This run uses the IHP SG13G2 PDK with a modified .lib file. The gates' delay, capacitance and power values were changed, so the results differ from those of the original IHP SG13G2. The other PDK files (.lef, .gds, wire RC) are unchanged.

File: config.mk
export PLATFORM = ihp-sg13g2
export DESIGN_NAME = seven_seg_demux
export DESIGN_NICKNAME = d
export VERILOG_FILES = /design/src/rtl/seven_seg_pkg.sv /design/src/rtl/seg7_to_hex.sv /design/src/rtl/seven_seg_demux.sv
export SDC_FILE = /design/constraint.sdc
export NUM_CORES = 1
export LEC_CHECK = 0
export ABC_AREA = 1
export BUFFER_PORTS_ARGS = -buffer_cell sg13g2_buf_1
export CAP_MARGIN = 20
export CORE_MARGIN = 24
export CORE_UTILIZATION = 40
export CTS_CLUSTER_DIAMETER = 50
export DETAILED_ROUTE_END_ITERATION = 12
export LIB_FILES = /design/modified/sg13g2_stdcell_typ_1p20V_25C.lib
export SKIP_LAST_GASP = 1
export SLEW_MARGIN = 10
export SYNTH_ARGS = -nofsm -noshare
export SYNTH_HDL_FRONTEND = slang
export SYNTH_SLANG_ARGS = --single-unit
File: constraint.sdc
create_clock -name clk -period 1 [get_ports clk]
set_input_delay 0.1 -clock clk [delete_from_list [all_inputs] [get_ports clk]]
set_output_delay 0.1 -clock clk [all_outputs]
set_load 0.05 [all_outputs]
File: src/rtl/seven_seg_pkg.sv
// Shared constants for the seven-segment demultiplexer: glyph table,
// nominal strobe spacing and the capture FSM state type.
package seven_seg_pkg;

  localparam int FREQ_DEFAULT = 12500;

  typedef enum logic {
    WAIT_HI = 1'b0,
    WAIT_LO = 1'b1
  } state_t;

  // Canonical gfedcba patterns; index n holds the glyph for hex digit n.
  localparam logic [15:0][6:0] GLYPH = {
    7'h71, 7'h79, 7'h5E, 7'h39, 7'h7C, 7'h77, 7'h6F, 7'h7F,
    7'h07, 7'h7D, 7'h6D, 7'h66, 7'h4F, 7'h5B, 7'h06, 7'h3F
  };

endpackage

File: src/rtl/seg7_to_hex.sv
// Combinational glyph decoder: a canonical pattern yields its hex value
// with ok=1, anything else yields 0 with ok=0.
module seg7_to_hex
  import seven_seg_pkg::*;
(
  input  logic [6:0] glyph,
  output logic [3:0] hex,
  output logic       ok
);

  always_comb begin
    hex = 4'd0;
    ok  = 1'b0;
    for (int i = 0; i < 16; i++) begin
      if (glyph == GLYPH[i]) begin
        hex = 4'(i);
        ok  = 1'b1;
      end
    end
  end

endmodule

File: src/rtl/seven_seg_demux.sv
// Rebuilds a high/low digit pair from a strobed, multiplexed segment bus and
// tracks link health (lock, staleness, too-fast strobes).
module seven_seg_demux
  import seven_seg_pkg::*;
#(
  parameter int FREQ    = FREQ_DEFAULT,
  parameter int TIMEOUT = 25002,
  parameter int CBITS   = 15
) (
  input  logic        clk,
  input  logic        rst,
  input  logic [6:0]  segment,
  input  logic        sig,
  output logic [13:0] both7seg,
  output logic [3:0]  hex_hi,
  output logic [3:0]  hex_lo,
  output logic        ok_hi,
  output logic        ok_lo,
  output logic        frame,
  output logic        locked,
  output logic        stale,
  output logic        err_fast
);

  state_t             state_reg, state_next;
  logic [CBITS-1:0]   gap_reg, gap_next;
  logic [13:0]        both_reg, both_next;
  logic               frame_reg, frame_next;
  logic               locked_reg, locked_next;
  logic               stale_reg, stale_next;
  logic               err_fast_reg, err_fast_next;
  logic               seen_reg, seen_next;
  logic               timeout_hit;

  assign timeout_hit = (gap_reg == CBITS'(TIMEOUT));

  always_comb begin
    state_next    = state_reg;
    gap_next      = gap_reg;
    both_next     = both_reg;
    frame_next    = 1'b0;
    locked_next   = locked_reg;
    stale_next    = stale_reg;
    err_fast_next = err_fast_reg;
    seen_next     = seen_reg;
    if (sig) begin
      // A strobe always wins over a coincident timeout.
      gap_next   = '0;
      stale_next = 1'b0;
      seen_next  = 1'b1;
      if (seen_reg && (gap_reg < CBITS'(FREQ)))
        err_fast_next = 1'b1;
      case (state_reg)
        WAIT_HI: begin
          both_next[13:7] = segment;
          state_next      = WAIT_LO;
        end
        default: begin
          both_next[6:0] = segment;
          frame_next     = 1'b1;
          locked_next    = 1'b1;
          state_next     = WAIT_HI;
        end
      endcase
    end else if (timeout_hit) begin
      stale_next  = 1'b1;
      locked_next = 1'b0;
      state_next  = WAIT_HI;
    end else begin
      gap_next = gap_reg + 1'b1;
    end
  end

  always_ff @(posedge clk) begin
    if (rst) begin
      state_reg    <= WAIT_HI;
      gap_reg      <= '0;
      both_reg     <= '0;
      frame_reg    <= 1'b0;
      locked_reg   <= 1'b0;
      stale_reg    <= 1'b0;
      err_fast_reg <= 1'b0;
      seen_reg     <= 1'b0;
    end else begin
      state_reg    <= state_next;
      gap_reg      <= gap_next;
      both_reg     <= both_next;
      frame_reg    <= frame_next;
      locked_reg   <= locked_next;
      stale_reg    <= stale_next;
      err_fast_reg <= err_fast_next;
      seen_reg     <= seen_next;
    end
  end

  logic [1:0][3:0] hex_w;
  logic [1:0]      ok_w;

  // Digit 1 is the high slot, digit 0 the low slot.
  generate
    for (genvar gi = 0; gi < 2; gi++) begin : g_dec
      seg7_to_hex u_dec (
        .glyph (both_reg[gi*7 +: 7]),
        .hex   (hex_w[gi]),
        .ok    (ok_w[gi])
      );
    end
  endgenerate

  assign both7seg = both_reg;
  assign hex_hi   = hex_w[1];
  assign hex_lo   = hex_w[0];
  assign ok_hi    = ok_w[1];
  assign ok_lo    = ok_w[0];
  assign frame    = frame_reg;
  assign locked   = locked_reg;
  assign stale    = stale_reg;
  assign err_fast = err_fast_reg;

endmodule

File: ihp-sg13g2_excerpts/config.mk
# Excerpt of ihp-sg13g2/config.mk
# A value set with ?= is a default, which the design's own settings replace.
export DONT_USE_CELLS += \
sg13g2_lgcp_1 \
sg13g2_sighold \
sg13g2_slgcp_1 \
sg13g2_dfrbp_2
export MIN_ROUTING_LAYER    ?= Metal2
export MAX_ROUTING_LAYER    ?= Metal5
File: ihp-sg13g2_excerpts/tech.lef
# Excerpt of ihp-sg13g2/lef/sg13g2_tech.lef
LAYER Metal2
  TYPE ROUTING ;
  DIRECTION VERTICAL ;
  PITCH 0.48 ;
  WIDTH 0.20 ;
END Metal2
LAYER Metal3
  TYPE ROUTING ;
  DIRECTION HORIZONTAL ;
  PITCH 0.42 ;
  WIDTH 0.20 ;
END Metal3
LAYER Metal4
  TYPE ROUTING ;
  DIRECTION VERTICAL ;
  PITCH 0.48 ;
  WIDTH 0.20 ;
END Metal4
LAYER Metal5
  TYPE ROUTING ;
  DIRECTION HORIZONTAL ;
  PITCH 0.42 ;
  WIDTH 0.20 ;
END Metal5
# Excerpt of ihp-sg13g2/lef/sg13g2_stdcell.lef
SITE CoreSite
  CLASS CORE ;
  SIZE 0.48 BY 3.78 ;
END CoreSite
File: ihp-sg13g2_excerpts/setRC.tcl
# Excerpt of ihp-sg13g2/setRC.tcl
# Resistance in kohm and capacitance in pF, per um of wire. Final timing uses extracted values instead.
set_layer_rc -layer Metal2 -resistance 2.53519E-03 -capacitance 1.69121E-04
set_layer_rc -layer Metal3 -resistance 1.54329E-03 -capacitance 1.82832E-04
set_layer_rc -layer Metal4 -resistance 6.31424E-04 -capacitance 1.66454E-04
set_layer_rc -layer Metal5 -resistance 6.84051E-04 -capacitance 8.57431E-05
set_wire_rc -signal -resistance 2.07259E-03 -capacitance 1.73072E-04
set_wire_rc -clock -resistance 2.48603E-03 -capacitance 1.44812E-04
File: ihp-sg13g2_excerpts/modified/cells.lib
/* modified .lib (not the original values) */
/* An excerpt, not the whole library; the values are the modified ones that the flow read. It holds,
   for a selection of cell families, the type with the most total area after synthesis (run 1). Some
   cells of the worst setup path after layout (run 1) are included. Some of that path's arcs have
   their delay table, with only the index points near the path's slews and loads. The other tables
   are samples, cut to their first index points. Everything else is left out. */
/* /design/modified/sg13g2_stdcell_typ_1p20V_25C.lib (modified) */
library (sg13g2_stdcell_typ_1p20V_25C) {
  delay_model : table_lookup;
  capacitive_load_unit (1,pf);
  leakage_power_unit : "1pW";
  time_unit : "1ns";
  voltage_unit : "1V";
  nom_voltage : 1.2;
  power_lut_template (POWER_7x7ds1) {
    variable_1 : input_transition_time;
    variable_2 : total_output_net_capacitance;
  }
  lu_table_template (TIMING_DELAY_7x7ds1) {
    variable_1 : input_net_transition;
    variable_2 : total_output_net_capacitance;
  }
  power_lut_template (passive_POWER_7x1ds1) {
    variable_1 : input_transition_time;
  }
  cell (sg13g2_a21oi_1) {
    area : 9.072;
    cell_leakage_power : 263.297;
    pin (Y) {
      direction : "output";
      function : "!((A1*A2)+B1)";
      max_capacitance : 0.3;
      timing () {
        related_pin : "A1";
        timing_sense : negative_unate;
        timing_type : combinational;
        cell_rise (TIMING_DELAY_7x7ds1) {
          index_1 ("0.0186, 0.0966, 0.174");
          index_2 ("0.001, 0.0234, 0.039");
          values ( \
            "0.0398737, 0.151898, 0.228426", \
            "0.0617506, 0.179488, 0.256376", \
            "0.0737261, 0.202684, 0.280551" \
          );
        }
      }
    }
    pin (A1) {
      direction : "input";
      capacitance : 0.00310434;
    }
    pin (A2) {
      direction : "input";
      capacitance : 0.00314097;
    }
    pin (B1) {
      direction : "input";
      capacitance : 0.00296464;
    }
  }
  cell (sg13g2_buf_2) {
    area : 9.072;
    cell_leakage_power : 341.305;
    pin (X) {
      direction : "output";
      function : "A";
      max_capacitance : 0.6;
    }
    pin (A) {
      direction : "input";
      capacitance : 0.00261926;
    }
  }
  cell (sg13g2_buf_8) {
    area : 23.5872;
    pin (X) {
      direction : "output";
      function : "A";
      max_capacitance : 2.4;
      timing () {
        related_pin : "A";
        timing_sense : positive_unate;
        timing_type : combinational;
        cell_rise (TIMING_DELAY_7x7ds1) {
          index_1 ("0.0186, 0.0966, 0.174");
          index_2 ("0.001, 0.1872, 0.312");
          values ( \
            "0.0670445, 0.154453, 0.207094", \
            "0.112414, 0.201234, 0.253696", \
            "0.141931, 0.233107, 0.285456" \
          );
        }
      }
    }
    pin (A) {
      direction : "input";
      capacitance : 0.00856578;
    }
  }
  cell (sg13g2_dfrbpq_1) {
    area : 48.9888;
    cell_leakage_power : 1383.5;
    pin (Q) {
      direction : "output";
      function : "IQ";
      max_capacitance : 0.3;
    }
    pin (CLK) {
      direction : "input";
      capacitance : 0.00279738;
      internal_power () {
        rise_power (passive_POWER_7x1ds1) {
          index_1 ("0.0186, 0.0966");
          values ( \
            "0.0128143, 0.0123662" \
          );
        }
      }
    }
    pin (D) {
      direction : "input";
      capacitance : 0.00143382;
    }
    pin (RESET_B) {
      direction : "input";
      capacitance : 0.00513753;
    }
    ff (IQ,IQN) {
      clear : "RESET_B'";
      clocked_on : "CLK";
      next_state : "D";
    }
  }
  cell (sg13g2_dfrbpq_2) {
    area : 50.8032;
    pin (Q) {
      direction : "output";
      function : "IQ";
      max_capacitance : 0.6;
      timing () {
        related_pin : "CLK";
        timing_sense : non_unate;
        timing_type : rising_edge;
        cell_rise (TIMING_DELAY_7x7ds1) {
          index_1 ("0.0186, 0.0966");
          index_2 ("0.001, 0.0468");
          values ( \
            "0.234471, 0.334943", \
            "0.287039, 0.387499" \
          );
        }
      }
    }
    pin (CLK) {
      direction : "input";
      capacitance : 0.00280685;
    }
    pin (D) {
      direction : "input";
      capacitance : 0.00143751;
    }
    pin (RESET_B) {
      direction : "input";
      capacitance : 0.00518203;
    }
    ff (IQ,IQN) {
      clear : "RESET_B'";
      clocked_on : "CLK";
      next_state : "D";
    }
  }
  cell (sg13g2_inv_1) {
    area : 5.4432;
    cell_leakage_power : 86.9444;
    pin (Y) {
      direction : "output";
      function : "!(A)";
      max_capacitance : 0.3;
      timing () {
        related_pin : "A";
        timing_sense : negative_unate;
        timing_type : combinational;
        cell_rise (TIMING_DELAY_7x7ds1) {
          index_1 ("0.0186, 0.0966, 0.174");
          index_2 ("0.001, 0.0234");
          values ( \
            "0.0178913, 0.0738603", \
            "0.0346551, 0.11082", \
            "0.0430296, 0.140096" \
          );
        }
      }
    }
    pin (A) {
      direction : "input";
      capacitance : 0.00301082;
    }
  }
  cell (sg13g2_nand2_1) {
    area : 7.2576;
    cell_leakage_power : 129.181;
    pin (Y) {
      direction : "output";
      function : "!(A*B)";
      max_capacitance : 0.3;
      internal_power () {
        related_pin : "B";
        rise_power (POWER_7x7ds1) {
          index_1 ("0.0186, 0.0966");
          index_2 ("0.001, 0.0234");
          values ( \
            "0.00220587, 0.00237271", \
            "0.00203336, 0.00221878" \
          );
        }
      }
    }
    pin (A) {
      direction : "input";
      capacitance : 0.00285707;
    }
    pin (B) {
      direction : "input";
      capacitance : 0.00294834;
    }
  }
  cell (sg13g2_nand2_2) {
    area : 10.8864;
    pin (Y) {
      direction : "output";
      function : "!(A*B)";
      max_capacitance : 0.6;
      timing () {
        related_pin : "A";
        timing_sense : negative_unate;
        timing_type : combinational;
        cell_rise (TIMING_DELAY_7x7ds1) {
          index_1 ("0.0186, 0.0966, 0.174");
          index_2 ("0.001, 0.0468");
          values ( \
            "0.0206492, 0.08756", \
            "0.0393616, 0.130646", \
            "0.048403, 0.164593" \
          );
        }
        cell_fall (TIMING_DELAY_7x7ds1) {
          index_1 ("0.0966, 0.174");
          index_2 ("0.001, 0.0468, 0.078");
          values ( \
            "0.0491508, 0.171584, 0.239563", \
            "0.061064, 0.207901, 0.280051" \
          );
        }
      }
    }
    pin (A) {
      direction : "input";
      capacitance : 0.0055357;
    }
    pin (B) {
      direction : "input";
      capacitance : 0.005656;
    }
  }
  cell (sg13g2_nor2_1) {
    area : 7.2576;
    cell_leakage_power : 214.772;
    pin (Y) {
      direction : "output";
      function : "!(A+B)";
      max_capacitance : 0.3;
      internal_power () {
        related_pin : "B";
        rise_power (POWER_7x7ds1) {
          index_1 ("0.0186, 0.0966, 0.174");
          index_2 ("0.001, 0.0234");
          values ( \
            "0.00369289, 0.00438361", \
            "0.00355498, 0.00396486", \
            "0.00380973, 0.00392829" \
          );
        }
      }
    }
    pin (A) {
      direction : "input";
      capacitance : 0.00398329;
    }
    pin (B) {
      direction : "input";
      capacitance : 0.00382397;
    }
  }
  cell (sg13g2_nor3_1) {
    area : 9.072;
    pin (Y) {
      direction : "output";
      function : "!(A+B+C)";
      max_capacitance : 0.3;
      timing () {
        related_pin : "C";
        timing_sense : negative_unate;
        timing_type : combinational;
        cell_fall (TIMING_DELAY_7x7ds1) {
          index_1 ("0.0186, 0.0966");
          index_2 ("0.001, 0.0234");
          values ( \
            "0.0183754, 0.0564464", \
            "0.036516, 0.0919711" \
          );
        }
      }
    }
    pin (A) {
      direction : "input";
      capacitance : 0.00394438;
    }
    pin (B) {
      direction : "input";
      capacitance : 0.00395916;
    }
    pin (C) {
      direction : "input";
      capacitance : 0.00379738;
    }
  }
  cell (sg13g2_nor3_2) {
    area : 16.3296;
    pin (Y) {
      direction : "output";
      function : "!(A+B+C)";
      max_capacitance : 0.6;
      timing () {
        related_pin : "A";
        timing_sense : negative_unate;
        timing_type : combinational;
        cell_rise (TIMING_DELAY_7x7ds1) {
          index_1 ("0.0186, 0.0966");
          index_2 ("0.001, 0.0468, 0.078");
          values ( \
            "0.0537617, 0.211375, 0.317108", \
            "0.0730656, 0.232441, 0.338557" \
          );
        }
      }
    }
    pin (A) {
      direction : "input";
      capacitance : 0.00754519;
    }
    pin (B) {
      direction : "input";
      capacitance : 0.00753486;
    }
    pin (C) {
      direction : "input";
      capacitance : 0.00729912;
    }
  }
  cell (sg13g2_tiehi) {
    area : 7.2576;
    cell_leakage_power : 110.906;
    pin (L_HI) {
      direction : "output";
      function : "1";
    }
  }
  cell (sg13g2_xnor2_1) {
    area : 14.5152;
    cell_leakage_power : 311.627;
    pin (Y) {
      direction : "output";
      function : "!(A^B)";
      max_capacitance : 0.3;
      timing () {
        related_pin : "A";
        timing_sense : non_unate;
        timing_type : combinational;
        cell_rise (TIMING_DELAY_7x7ds1) {
          index_1 ("0.0186, 0.0966");
          index_2 ("0.001, 0.0234");
          values ( \
            "0.0620116, 0.212513", \
            "0.0934091, 0.249185" \
          );
        }
      }
    }
    pin (A) {
      direction : "input";
      capacitance : 0.00545314;
    }
    pin (B) {
      direction : "input";
      capacitance : 0.00493566;
    }
  }
}
(results with the modified .lib)
Yosys cells after proc, flatten, opt, wreduce, memory -nomap -nowiden
Index checks and enable logic that the tools add are counted.
- register bits after elaboration: 35
- input bits: 10
- output and inout bits: 28
- logic and storage cells: 123
- add/sub/neg operators: 1
- magnitude comparators: 1
- equality and inequality tests: 34
- mux-type cells: 68
- bitwise operators: 2
- reduce and logical (&&, ||, !) cells: 8
- operator list (kind ; count):
    7-bit equality test (second input constant) ; 24
    4-bit two-way mux ; 16
    1-bit two-way mux ; 40
    7-bit by 3-bit equality test with 1-bit output (second input constant) ; 4
    7-bit by 6-bit equality test with 1-bit output (second input constant) ; 4
    3-bit two-way mux ; 8
    15-bit by 1-bit adder with 15-bit output (second input constant) ; 1
    15-bit equality test (second input constant) ; 1
    15-bit by 14-bit < comparator with 1-bit output (second input constant) ; 1
    2-bit two-way mux ; 4
    2-bit AND reduction ; 4
    2-bit OR reduction ; 2
    2-bit by 1-bit != test with 1-bit output (second input constant) ; 1
    1-bit inverter ; 2
    2-bit nonzero test ; 1
    1-bit logical AND ; 1

Longest topological paths before layout
Gate-level depths: netlist (run 1).
- depth in word-level cells: 17
- mapped depth: 9

Cells and area by module
A second synthesis (run 1) with hierarchy kept.
- cell total of the unflattened synthesis: 311
- area total of the unflattened synthesis: 3906.4 um^2
- by module, submodules not included (module ; times used ; cells each ; area an instance (um^2) ; seq. area each (um^2)):
    seven_seg_demux ; 1 ; 177 ; 2803.2 ; 1714.6
    seg7_to_hex ; 2 ; 67 ; 551.6 ; 0.0

Least setup slack after synthesis (run 1)
OpenSTA, ideal clock, no wires.
- kind: register to output
- start: register both_reg[6] (netlist: both7seg[6])
- end: output port hex_lo[0]
- arrival: 1270 ps
- setup slack: -370 ps
- cell stages (with the launch flop): 6
- path buffers: 1
- path through: dfrbpq_1 > buf_8 > nor2_1 > nor2b_1 > nor2_1 > nand4_1
- cells in the longest elaborated chain, start to end: 16
- RTL lines (item ; RTL line ; text):
    start, declared ; seven_seg_demux.sv:27 ; logic [13:0] both_reg, both_next;
    start signal, assigned ; seven_seg_demux.sv:87 ; both_reg <= both_next;
    7-bit by 3-bit equality test with 1-bit output ; seg7_to_hex.sv:15 ; if (glyph == GLYPH[i]) begin
    1-bit two-way mux ; seg7_to_hex.sv:15 ;
    2-bit two-way mux (2 in a row) ; seg7_to_hex.sv:15 ;
    3-bit two-way mux (4 in a row) ; seg7_to_hex.sv:15 ;
    4-bit two-way mux (7 in a row) ; seg7_to_hex.sv:15 ;
    4-bit two-way mux (*) ; seg7_to_hex.sv:15 ;
    end, declared ; seven_seg_demux.sv:16 ; output logic [3:0] hex_lo,
Mark *: on every way between the ends. The rest lies on a longest branch, timed or not.

Worst setup path after layout (run 1)
- start: register both_reg[3] (netlist: both7seg[3])
- end: output port hex_lo[1]
- cells in the longest elaborated chain, start to end: 15
- RTL lines (item ; RTL line):
    7-bit equality test ; seg7_to_hex.sv:15
    2-bit two-way mux (2 in a row) ; seg7_to_hex.sv:15
    3-bit two-way mux (4 in a row) ; seg7_to_hex.sv:15
    4-bit two-way mux (7 in a row) ; seg7_to_hex.sv:15
    4-bit two-way mux (*) ; seg7_to_hex.sv:15
Marks and branches as above.

Use of the excerpt's cells after synthesis (run 1)
- instances and area (cell ; count ; area (um^2)):
    dfrbpq_1 ; 35 ; 1714.6
    nor2_1 ; 101 ; 733.0
    nor3_1 ; 50 ; 453.6
    nand2_1 ; 39 ; 283.0
    inv_1 ; 43 ; 234.1
    nor3_2 ; 3 ; 49.0
    a21oi_1 ; 4 ; 36.3
    buf_2 ; 3 ; 27.2
    buf_8 ; 1 ; 23.6
    nand2_2 ; 2 ; 21.8
    xnor2_1 ; 1 ; 14.5
    tiehi ; 1 ; 7.3
    types not in the excerpt (10) ; 43 ; 424.5
    all cells ; 326 ; 4022.5

Cell delays on the worst setup path of the routed design (run 1)
Extracted parasitics: loads include the wires, and delays are computed at the effective capacitance, not at the whole load.
- kind: register to output
- clock arrival at the launching flip-flop: 0.2767 ns
- arc by arc (cell ; arc ; edge in and out ; wire delay to the input (ns) ; input slew (ns) ; fanout ; output load (pF) ; arc delay (ns)):
    dfrbpq_2 ; CLK->Q ; rise->rise ; 0.0000 ; 0.0520 ; 5 ; 0.0344 ; 0.3301
    nand2_2 ; A->Y ; rise->fall ; 0.0002 ; 0.1124 ; 5 ; 0.0293 ; 0.1302
    buf_2 ; A->X ; fall->fall ; 0.0003 ; 0.1112 ; 1 ; 0.0094 ; 0.1361
    nor3_2 ; A->Y ; fall->rise ; 0.0001 ; 0.0362 ; 2 ; 0.0119 ; 0.0957
    buf_2 ; A->X ; rise->rise ; 0.0001 ; 0.0838 ; 2 ; 0.0100 ; 0.1216
    nor3_1 ; C->Y ; rise->fall ; 0.0001 ; 0.0406 ; 1 ; 0.0087 ; 0.0382
    nand2_2 ; A->Y ; fall->rise ; 0.0001 ; 0.0382 ; 1 ; 0.0091 ; 0.0382
    buf_8 ; A->X ; rise->rise ; 0.0000 ; 0.0352 ; 1 ; 0.0526 ; 0.1007
- arrival: 1.2692 ns
- required time: 0.9000 ns
- setup slack: -0.3692 ns

(results with the modified .lib)
==> reports/qor.txt, run 1 <==
GRT Resource Usage Total - 5.09%
Psw - 0.669 mW
final hold vios - 0
Lkg Pwr - 492 nW
DRT Metal2 WL - 4.89 mm
Tapcells - 0
Relative slew margins - 89.2%
layout cell share with drive strength beyond 1 - 31.2%
max-fanout violation count - 0
post-route minimum period - 1.37 ns
sequential share of power - 63.9%
actual slew at the worst max-slew pin - 0.270 ns
Row Count - 25
Ant. Diodes - 0
total number of yosys warnings - 1
area leader, netlist - dfrbpq_1
Area Growth Syn to Fin - 49.4%
First-pass DRT Iterations - 4
post-synthesis cell count - 326
Worst EP required - 0.90 ns
status - finished, violations left
Setup Skew - 0.00774 ns
CTS clk-pin slew, worst paths - 0.05 ns
Slew Limit Fails - 0
DIE AREA - 22000 µm²
largest net degree at the start of global routing - 9
worst setup margin - -0.369 ns
max FFs per register - 15
RSZ-0062 raised after global routing - true
Clk Latency, worst-skew pair - 0.28 ns
violated checks - setup timing
post-synth top area share - 42.6%
Synth Cell Area - 4020 µm²
Critical Path AT - 1.27 ns
clock network fraction of total power - 20.8%
most common cell in the netlist - nor2_1
switching share of power - 18.3%
hold crit path type - in -> reg
final core occ - 63.7%
Final setup viols - 13
register area share after synthesis - 42.6%
via-per-instance ratio - 4.91
logic gate share of total power - 15.2%
cell internal pwr - 2.98 mW
Avg Inst Size Synth - 12.3 µm²
Setup crit end kind - primary output
routed length on Metal3 - 3.43 mm
number of port buffers - 37
achievable frequency - 0.730 GHz
DR iter-0 viols - 171
Die Wd - 148 µm
hold slack - 0.0291 ns
H-tree Lvls - 3
routability congestion estimate - 0.493
DRC Markers - 0
Routed Antenna Nets - 0
Tcrit/Tclk final - 137%
total grt overflow - 0
Critical path origin - both7seg[3]
Metal4 WL - 145 µm
CTS tree - done
max cap viols - 0
CTS Root Cell - buf_4
Peak VDD IR - 4620 µV
Max Buffers Root-to-Sink - 2
per-cell routed wire length - 17.4 µm
most frequent cells after synthesis - nor2_1 (101), nor3_1 (50), inv_1 (43)
Post-CTS Hold Fix Bufs - 0
Distinct cells, synth - 22
DR vias - 2393
power density relative to cell area - 607 nW/µm²
total power - 3.65 mW
Ports - 38
Final HPWL DP - 6.57 mm
Layout Nets - 492
CP max FO - 5
Startpoint Class - flip-flop
die span in y - 148 µm
count of clock tree sinks - 35
initial antenna violation count - 0
first-pass GRT wire length - 12.8 mm
crit path kind - reg -> out
largest cells by area after synthesis - dfrbpq_1 (43%), nor2_1 (18%), nor3_1 (11%)
number of global-route vias before repair - 2268
Post-synth top flop - dfrbpq_1
total wire length - 8.46 mm
CTS Buf Count - 9
CORE AREA - 9430 µm²
reg-to-reg startpoint - gap_reg[1]
Hold Path Origin - segment[2]
Initial Util - 42.6%
Seq cells post-synth - 35
setup TNS - -3.43 ns
-- critical path, cell delays in order (launching register included) --
cell and delay [ns]:
dfrbpq_2 0.33, nand2_2 0.13, buf_2 0.14, nor3_2 0.10, buf_2 0.12, nor3_1 0.04
nand2_2 0.04, buf_8 0.10
-- final cells by class --
class	instances	area [µm²]
Sequential cell	35	1760
Multi-Input combinational cell	242	2210
Tie cell	35	254
Clock inverter	5	27.2
Inverter	44	263
Timing Repair Buffer	115	1350
Fill cell	543	3420
Clock buffer	11	145
-- layer usage --
metal | share of wire [%] | up-vias | track usage, %
Metal2 | 58 | 1011 | 12.7
Metal3 | 41 | 37 | 8.15
Metal1 | - | 1345 | -
Metal4 | 1.7 | 0 | 0
Metal5 | 0 | - | 0
-- cells by family (layout without fill, tap and decap cells) --
family | count (synthesis) | count (layout) | synth area share (%)
flip-flops | 35 | 35 | 42.6
other | 1 | 35 | 0.180
AO/OA/AOI/OAI | 5 | 5 | 1.17
XOR/XNOR | 1 | 1 | 0.361
AND/OR/NAND/NOR | 236 | 236 | 48.4
buffers and inverters | 48 | 175 | 7.26
-- cell usage in the layout (no fill, tap or decap), types with 4 or more instances in the layout --
master	instances
nor2b_1	5
nor2b_2	4
dfrbpq_2	23
nor3_2	12
nor2_1	87
nor3_1	41
nand2_1	20
nor2_2	18
dfrbpq_1	12
nand3_1	18
nand2_2	21
buf_8	23
buf_4	12
nand4_1	4
tiehi	35
inv_1	38
buf_2	25
a21oi_1	4
inv_2	10
buf_1	64
-- power by group through the flow --
stage | clock (mW) | sequential (mW) | combinational [mW]
final | 0.760 | 2.33 | 0.555
after floorplan | 0 | 2.44 | 0.207
after CTS | 0.779 | 2.33 | 0.481
after global placement | 0 | 2.36 | 0.431
after detailed placement | 0 | 2.36 | 0.434
after global routing | 0.847 | 2.33 | 0.598
-- through the flow --
stage | setup slack, ns | cells | cell area [µm²]
5_1_grt | -0.489 | 487 | 6010
2_1_floorplan | -0.232 | 360 | 4370
4_1_cts | -0.341 | 473 | 5590
6_report | -0.369 | 487 | 6010
3_5_place_dp | -0.0781 | 446 | 5180
3_3_place_gp | -0.0456 | 446 | 5180
-- worst paths after layout --
check           endpoint  slack (ns)  cells after the start
min reg2reg     err_fast        0.38                      2
min          both7seg[2]        0.03                      3
max reg2reg  gap_reg[14]       -0.01                      7
max            hex_lo[1]       -0.37                      7
-- timing repair --
item | in CTS | in global routing
hold endpoints to repair | 0 | 0
setup buffers | 11 | 17
setup endpoints to repair | 23 | 39
resized for setup | 38 | 65
pin swaps | 20 | 21
Power figures use the tool's default switching activity.
==> run 2, diff against run 1 <==
--- a/config.mk
+++ b/config.mk
@@ -8,11 +8,14 @@
 export ABC_AREA = 1
 export BUFFER_PORTS_ARGS = -buffer_cell sg13g2_buf_1
 export CAP_MARGIN = 20
+export CELL_PAD_IN_SITES_DETAIL_PLACEMENT = 1
+export CELL_PAD_IN_SITES_GLOBAL_PLACEMENT = 2
 export CORE_MARGIN = 24
-export CORE_UTILIZATION = 40
+export CORE_UTILIZATION = 31
 export CTS_CLUSTER_DIAMETER = 50
 export DETAILED_ROUTE_END_ITERATION = 12
 export LIB_FILES = /design/modified/sg13g2_stdcell_typ_1p20V_25C.lib
+export PLACE_DENSITY_LB_ADDON = 0.1
 export SKIP_LAST_GASP = 1
 export SLEW_MARGIN = 10
 export SYNTH_ARGS = -nofsm -noshare
(results with the modified .lib)
==> run 2 against run 1 <==
  * The flow still finishes with violations (setup timing)
  * Critical path type unchanged
  * Largest power group unchanged
  * Sequential power about the same
  * Design area up 4.9%
  * Critical endpoint is now ok_lo
  * Utilization fell by 13 points
  * Critical path depth rose by 2
  * Die area grew 19%
==> reports/qor.txt, run 2 (same netlist as run 1, synthesis figures left out) <==
leading cell type in the layout, fill and taps excluded - buf_1
Area Growth Syn to Fin - 56.7%
die span in y - 162 µm (+9.2%)
Startpoint Class - flip-flop
count of clock tree sinks - 35 (unchanged)
fillers - 948 (+75%)
first-pass GRT wire length - 16.0 mm (+25%)
Relative slew margins - 89.5% (+0.22 points)
Metal4 WL - 194 µm (+34%)
Setup crit end kind - primary output
Slew Limit Fails - 0 (unchanged)
Max Buffers Root-to-Sink - 2 (unchanged)
Lkg Pwr - 729 nW (+48%)
hold crit path type - in -> reg
DR iter-0 viols - 131 (-23%)
initial antenna violation count - 0 (unchanged)
largest net degree at the start of global routing - 9 (unchanged)
DRC Markers - 0 (unchanged)
achievable frequency - 0.729 GHz (-0.13%)
worst setup margin - -0.371 ns (-0.00181 ns)
CP peak stage delay - 0.30 ns (-0.03 ns)
Layout Nets - 519 (+5.5%)
per-cell routed wire length - 20.3 µm (+17%)
Critical Path AT - 1.27 ns (about the same)
number of port buffers - 37 (unchanged)
CP Cell Sequence - nand2_2, nor2_1, inv_1, nor2_1, nor2_1, nand2_1, nor2b_1, nand3_1, buf_8
Worst EP required - 0.90 ns (about the same)
Tcrit/Tclk final - 137% (+0.18 points)
routability congestion estimate - 0.505 (+2.5%)
max FFs per register - 15 (unchanged)
H-tree Lvls - 3 (unchanged)
power density relative to cell area - 583 nW/µm² (-3.9%)
CTS clk-pin slew, worst paths - 0.05 ns (about the same)
CORE AREA - 12500 µm² (+32%)
routed length on Metal3 - 4.16 mm (+21%)
final hold vios - 0 (unchanged)
RSZ-0062 raised after global routing - true
via-per-instance ratio - 4.89 (-0.38%)
CP max FO - 5 (unchanged)
CTS Root Cell - buf_4
DRT Metal2 WL - 6.07 mm (+24%)
CTS tree - done
number of global-route vias before repair - 2586 (+14%)
actual slew at the worst max-slew pin - 0.264 ns (-0.00558 ns)
Worst Path Buf+Inv - 2 (-1)
critical path's slowest cell - dfrbpq_2
crit path kind - reg -> out
setup TNS - -3.61 ns (-0.178 ns)
Peak VDD IR - 8820 µV (+91%)
Clk Latency, worst-skew pair - 0.28 ns (about the same)
Final setup viols - 21 (+8)
Row Count - 29 (+16%)
max cap viols - 0 (unchanged)
Die Wd - 162 µm (+9.2%)
final core occ - 50.5% (-13 points)
Tapcells - 0 (unchanged)
post-route minimum period - 1.37 ns (+0.00181 ns)
violated checks - setup timing
CTS Buf Count - 9 (unchanged)
First-pass DRT Iterations - 4 (unchanged)
Setup Skew - 0.0112 ns (+0.00349 ns)
max-fanout violation count - 0 (unchanged)
delay-heaviest family, CP - simple AND/OR/NAND/NOR gates
Routed Antenna Nets - 0 (unchanged)
hold slack - 0.0421 ns (+0.0130 ns)
status - finished, violations left
most used cell, CP - nor2_1
Initial Util - 32.3% (-10 points)
DIE AREA - 26200 µm² (+19%)
GRT Resource Usage Total - 5.31% (+0.21 points)
Ant. Diodes - 0 (unchanged)
total grt overflow - 0 (unchanged)
commonest cells after routing, fill and taps aside - buf_1 (84), nor2_1 (80), inv_1 (42), nor3_1 (36), tiehi (35)
total wire length - 10.4 mm (+23%)
Final HPWL DP - 8.15 mm (+24%)
DR vias - 2516 (+5.1%)
layout cell share with drive strength beyond 1 - 33.1% (+1.9 points)
Ports - 38 (unchanged)
## run 2: changes by cell type in the layout (fill, tap and decap cells not counted), sizes merged
cell,previous run,this run
buf,126,153
## run 2: layout make-up
type	count	area, µm²	area share (%)
clock buffers	11	145	2.30
multi-input cells	242	2280	36.2
flip-flops and latches	35	1760	27.9
clock inverters	5	27.2	0.432
inverters	44	259	4.12
repair buffers	142	1580	25.0
tie cells	35	254	4.03
## run 2: worst paths after layout
| kind | slack [ns] | startpoint | end | depth (start not counted) |
|---|---|---|---|---|
| setup reg to reg | -0.03 | gap_reg[3] | gap_reg[6] | 8 |
| setup / recovery | -0.37 | both7seg[0] | ok_lo | 9 |
| hold / removal | 0.04 | segment[5] | both7seg[12] | 3 |
| hold reg to reg | 0.37 | err_fast | err_fast | 2 |
## run 2: through the flow
| step | cell area, µm² | worst slack (ns) | cells | power (mW) |
|---|---|---|---|---|
| 2_1_floorplan | 4370 | -0.232 | 360 | 2.65 |
| 3_3_place_gp | 5310 | -0.0596 | 461 | 2.81 |
| 3_5_place_dp | 5310 | -0.107 | 461 | 2.82 |
| 4_1_cts | 5840 | -0.361 | 494 | 3.65 |
| 5_1_grt | 6300 | -0.499 | 514 | 3.83 |
| 6_report | 6300 | -0.371 | 514 | 3.67 |
## run 2: what timing repair did
item / in CTS / in global routing
gates resized for setup: 53 / 70
setup buffers: 21 / 23
pin swaps: 21 / 26
endpoints found under the setup margin: 29 / 38
hold buffers: 0 / 0
## run 2: worst reg2reg max path, delay by kind of cell, from the launching register on
kind | cells | stage delay, ns
flops | 1 | 0.28
simple gates | 5 | 0.35
buf+inv | 3 | 0.22
## run 2: per-layer routing
metal | vias to the layer above | part of all wire, % | global-route usage (%)
Metal1 | 1397 | - | -
Metal2 | 1086 | 58 | 14.1
Metal3 | 33 | 40 | 7.84
Metal4 | 0 | 1.9 | 0
Metal5 | - | 0 | 0
## run 2: report_power, final
group          internal (mW)  switching (mW)
Sequential              2.29          0.0403
Combinational          0.273           0.305
Clock                  0.424           0.342
Total                   2.99           0.687
==> run 3, diff against run 2 <==
==> constraint.sdc (replaced) <==
create_clock -name clk -period 1 [get_ports clk]
set_input_delay 0.1 -clock clk [delete_from_list [all_inputs] [get_ports clk]]
set_output_delay 0.1 -clock clk [all_outputs]
set_load 0.1 [all_outputs]
(results with the modified .lib)
==> run 3 against run 2 <==
  * The run still ends with setup timing unresolved
  * Final cell count unchanged
  * Design area up 3.7%
  * Total power up 5.7%
  * Critical endpoint unchanged
  * Clock skew up 0.0037 ns
  * Sequential power about the same
  * Maximum frequency down 0.25%
  * Register-to-register slack about the same
  * Count of clock-buffer cells in the layout unchanged
  * Sequential share of layout area down 0.96 points
  * Global-route usage about the same
  * Sequential cell count unchanged
  * Worst hold slack worse by 0.022 ns
  * Highest routed layer unchanged
==> reports/qor.txt, run 3 (same netlist as run 1, synthesis figures left out) <==
Multi-input gate area - 2320 µm² (+1.7%)
DIE AREA - 26200 µm² (unchanged)
routability congestion estimate - 0.511 (+1.1%)
per-cell routed wire length - 19.9 µm (-1.9%)
post-route minimum period - 1.37 ns (+0.00344 ns)
Ant. Diodes - 0 (unchanged)
final core occ - 52.4% (+1.8 points)
cell area after placement - 5470 µm² (+3.1%)
Max Buffers Root-to-Sink - 2 (unchanged)
number of global-route vias before repair - 2632 (+1.8%)
Lkg Pwr - 721 nW (-1.1%)
Routed Antenna Nets - 0 (unchanged)
DR iter-0 viols - 96 (-27%)
design area - 6530 µm² (+3.7%)
largest net degree at the start of global routing - 9 (unchanged)
GRT Resource Usage Total - 5.30% (about the same)
Post-CTS Hold Fix Bufs - 0 (unchanged)
total grt overflow - 0 (unchanged)
Startpoint Class - flip-flop
Hold Path Origin - segment[4]
total power - 3.89 mW (+5.7%)
H-tree Lvls - 3 (unchanged)
Setup crit end kind - primary output
fillers - 917 (-3.3%)
Relative slew margins - 92.6% (+3.1 points)
CTS Buf Count - 9 (unchanged)
post-route insts no fill - 514 (unchanged)
count of clock tree sinks - 35 (unchanged)
Setup Skew - 0.0149 ns (+0.00368 ns)
via-per-instance ratio - 4.83 (-1.4%)
max cap viols - 0 (unchanged)
CTS tree - done
Final HPWL DP - 7.94 mm (-2.5%)
Peak VDD IR - 11800 µV (+34%)
achievable frequency - 0.728 GHz (-0.25%)
CTS Root Cell - buf_4
crit path kind - reg -> out
reg2reg end - gap_reg[14]
CP max FO - 7 (+2)
Initial Util - 32.3% (unchanged)
Tapcells - 0 (unchanged)
Final setup viols - 17 (-19%)
Ports - 38 (unchanged)
Clk Latency, worst-skew pair - 0.29 ns (about the same)
die span in y - 162 µm (unchanged)
max FFs per register - 15 (unchanged)
Tcrit/Tclk final - 137% (+0.34 points)
violated checks - setup timing
DR vias - 2482 (-1.4%)
hold crit path type - in -> reg
reg-to-reg startpoint - gap_reg[0]
Row Count - 29 (unchanged)
DP Cell Count - 465 (+0.87%)
Worst EP required - 0.90 ns (about the same)
power density relative to cell area - 595 nW/µm² (+2.0%)
leading cell type in the layout, fill and taps excluded - buf_1
First-pass DRT Iterations - 4 (unchanged)
DRC Markers - 0 (unchanged)
layout cell share with drive strength beyond 1 - 36.2% (+3.1 points)
Slew Limit Fails - 0 (unchanged)
first-pass GRT wire length - 15.9 mm (-0.45%)
hold-critical path depth - 3 (unchanged)
final hold vios - 0 (unchanged)
actual slew at the worst max-slew pin - 0.186 ns (-0.0786 ns)
CORE AREA - 12500 µm² (unchanged)
number of port buffers - 37 (unchanged)
hold slack - 0.0206 ns (-0.0215 ns)
Die Wd - 162 µm (unchanged)
Critical Path AT - 1.27 ns (about the same)
CTS clk-pin slew, worst paths - 0.05 ns (about the same)
status - finished, violations left
commonest cells after routing, fill and taps aside - buf_1 (83), nor2_1 (79), inv_1 (36), tiehi (35), nor3_1 (34)
total wire length - 10.2 mm (-1.9%)
max-fanout violation count - 0 (unchanged)
initial antenna violation count - 0 (unchanged)
Area Growth Syn to Fin - 62.4%
register-to-register setup slack - -0.04 ns (about the same)
Layout Nets - 519 (unchanged)
worst setup margin - -0.374 ns (-0.00344 ns)
worst r2r path cells - 6 (-2)
FF/Latch Area - 1760 µm² (+0.10%)
RSZ-0062 raised after global routing - true
Hold EP - both7seg[4]
-- run 3: area by class of cell --
class,instances,area share (%)
multi-input cells,242,35.5
flip-flops and latches,35,27.0
clock inverters,5,0.417
tie cells,35,3.89
repair buffers,142,26.9
inverters,44,4.14
clock buffers,11,2.22
-- run 3: worst max path at each step --
stage,depth (start not counted),end,from,slack (ns)
finish,7,ok_lo,both7seg[6],-0.37
global route,7,hex_hi[3],both7seg[13],-0.50
CTS,7,ok_lo,both7seg[6],-0.39
detailed placement,7,hex_hi[0],both7seg[13],-0.16
global placement,7,ok_lo,both7seg[5],-0.07
floorplan,6,hex_lo[0],both7seg[6],-0.75
-- run 3: what timing repair did --
action / 4_1_cts / 5_1_grt
hold endpoints to repair: 0 / 0
pin swaps: 13 / 35
setup buffers: 12 / 25
endpoints found under the setup margin: 30 / 42
resized for setup: 38 / 84
-- run 3: power by group --
part / internal (mW) / total [mW] / switching (mW)
registers: 2.29 / 2.34 / 0.0470
clock network: 0.425 / 0.802 / 0.377
logic: 0.333 / 0.747 / 0.414
total: 3.05 / 3.89 / 0.838
-- run 3: routing by layer --
metal	vias up	routed length (µm)	GRT usage [%]
Metal4	0	48	0
Metal1	1403	-	-
Metal2	1067	5990	13.6
Metal5	-	0	0
Metal3	12	4200	8.22
-- run 3: per-stage QoR --
stage          worst slack (ns)  setup TNS [ns]
3_5_place_dp             -0.164           -1.10
5_1_grt                  -0.499           -5.92
3_3_place_gp            -0.0707          -0.504
2_1_floorplan            -0.751           -4.32
4_1_cts                  -0.387           -3.71
6_report                 -0.374           -3.68
-- run 3: critical path: stages, from the launching register on --
cell	delay, ns
dfrbpq_2	0.32
buf_2	0.15
nor2_2	0.04
nand2_2	0.04
nand2_2	0.06
nor3_2	0.10
nand3_1	0.13
buf_8	0.16
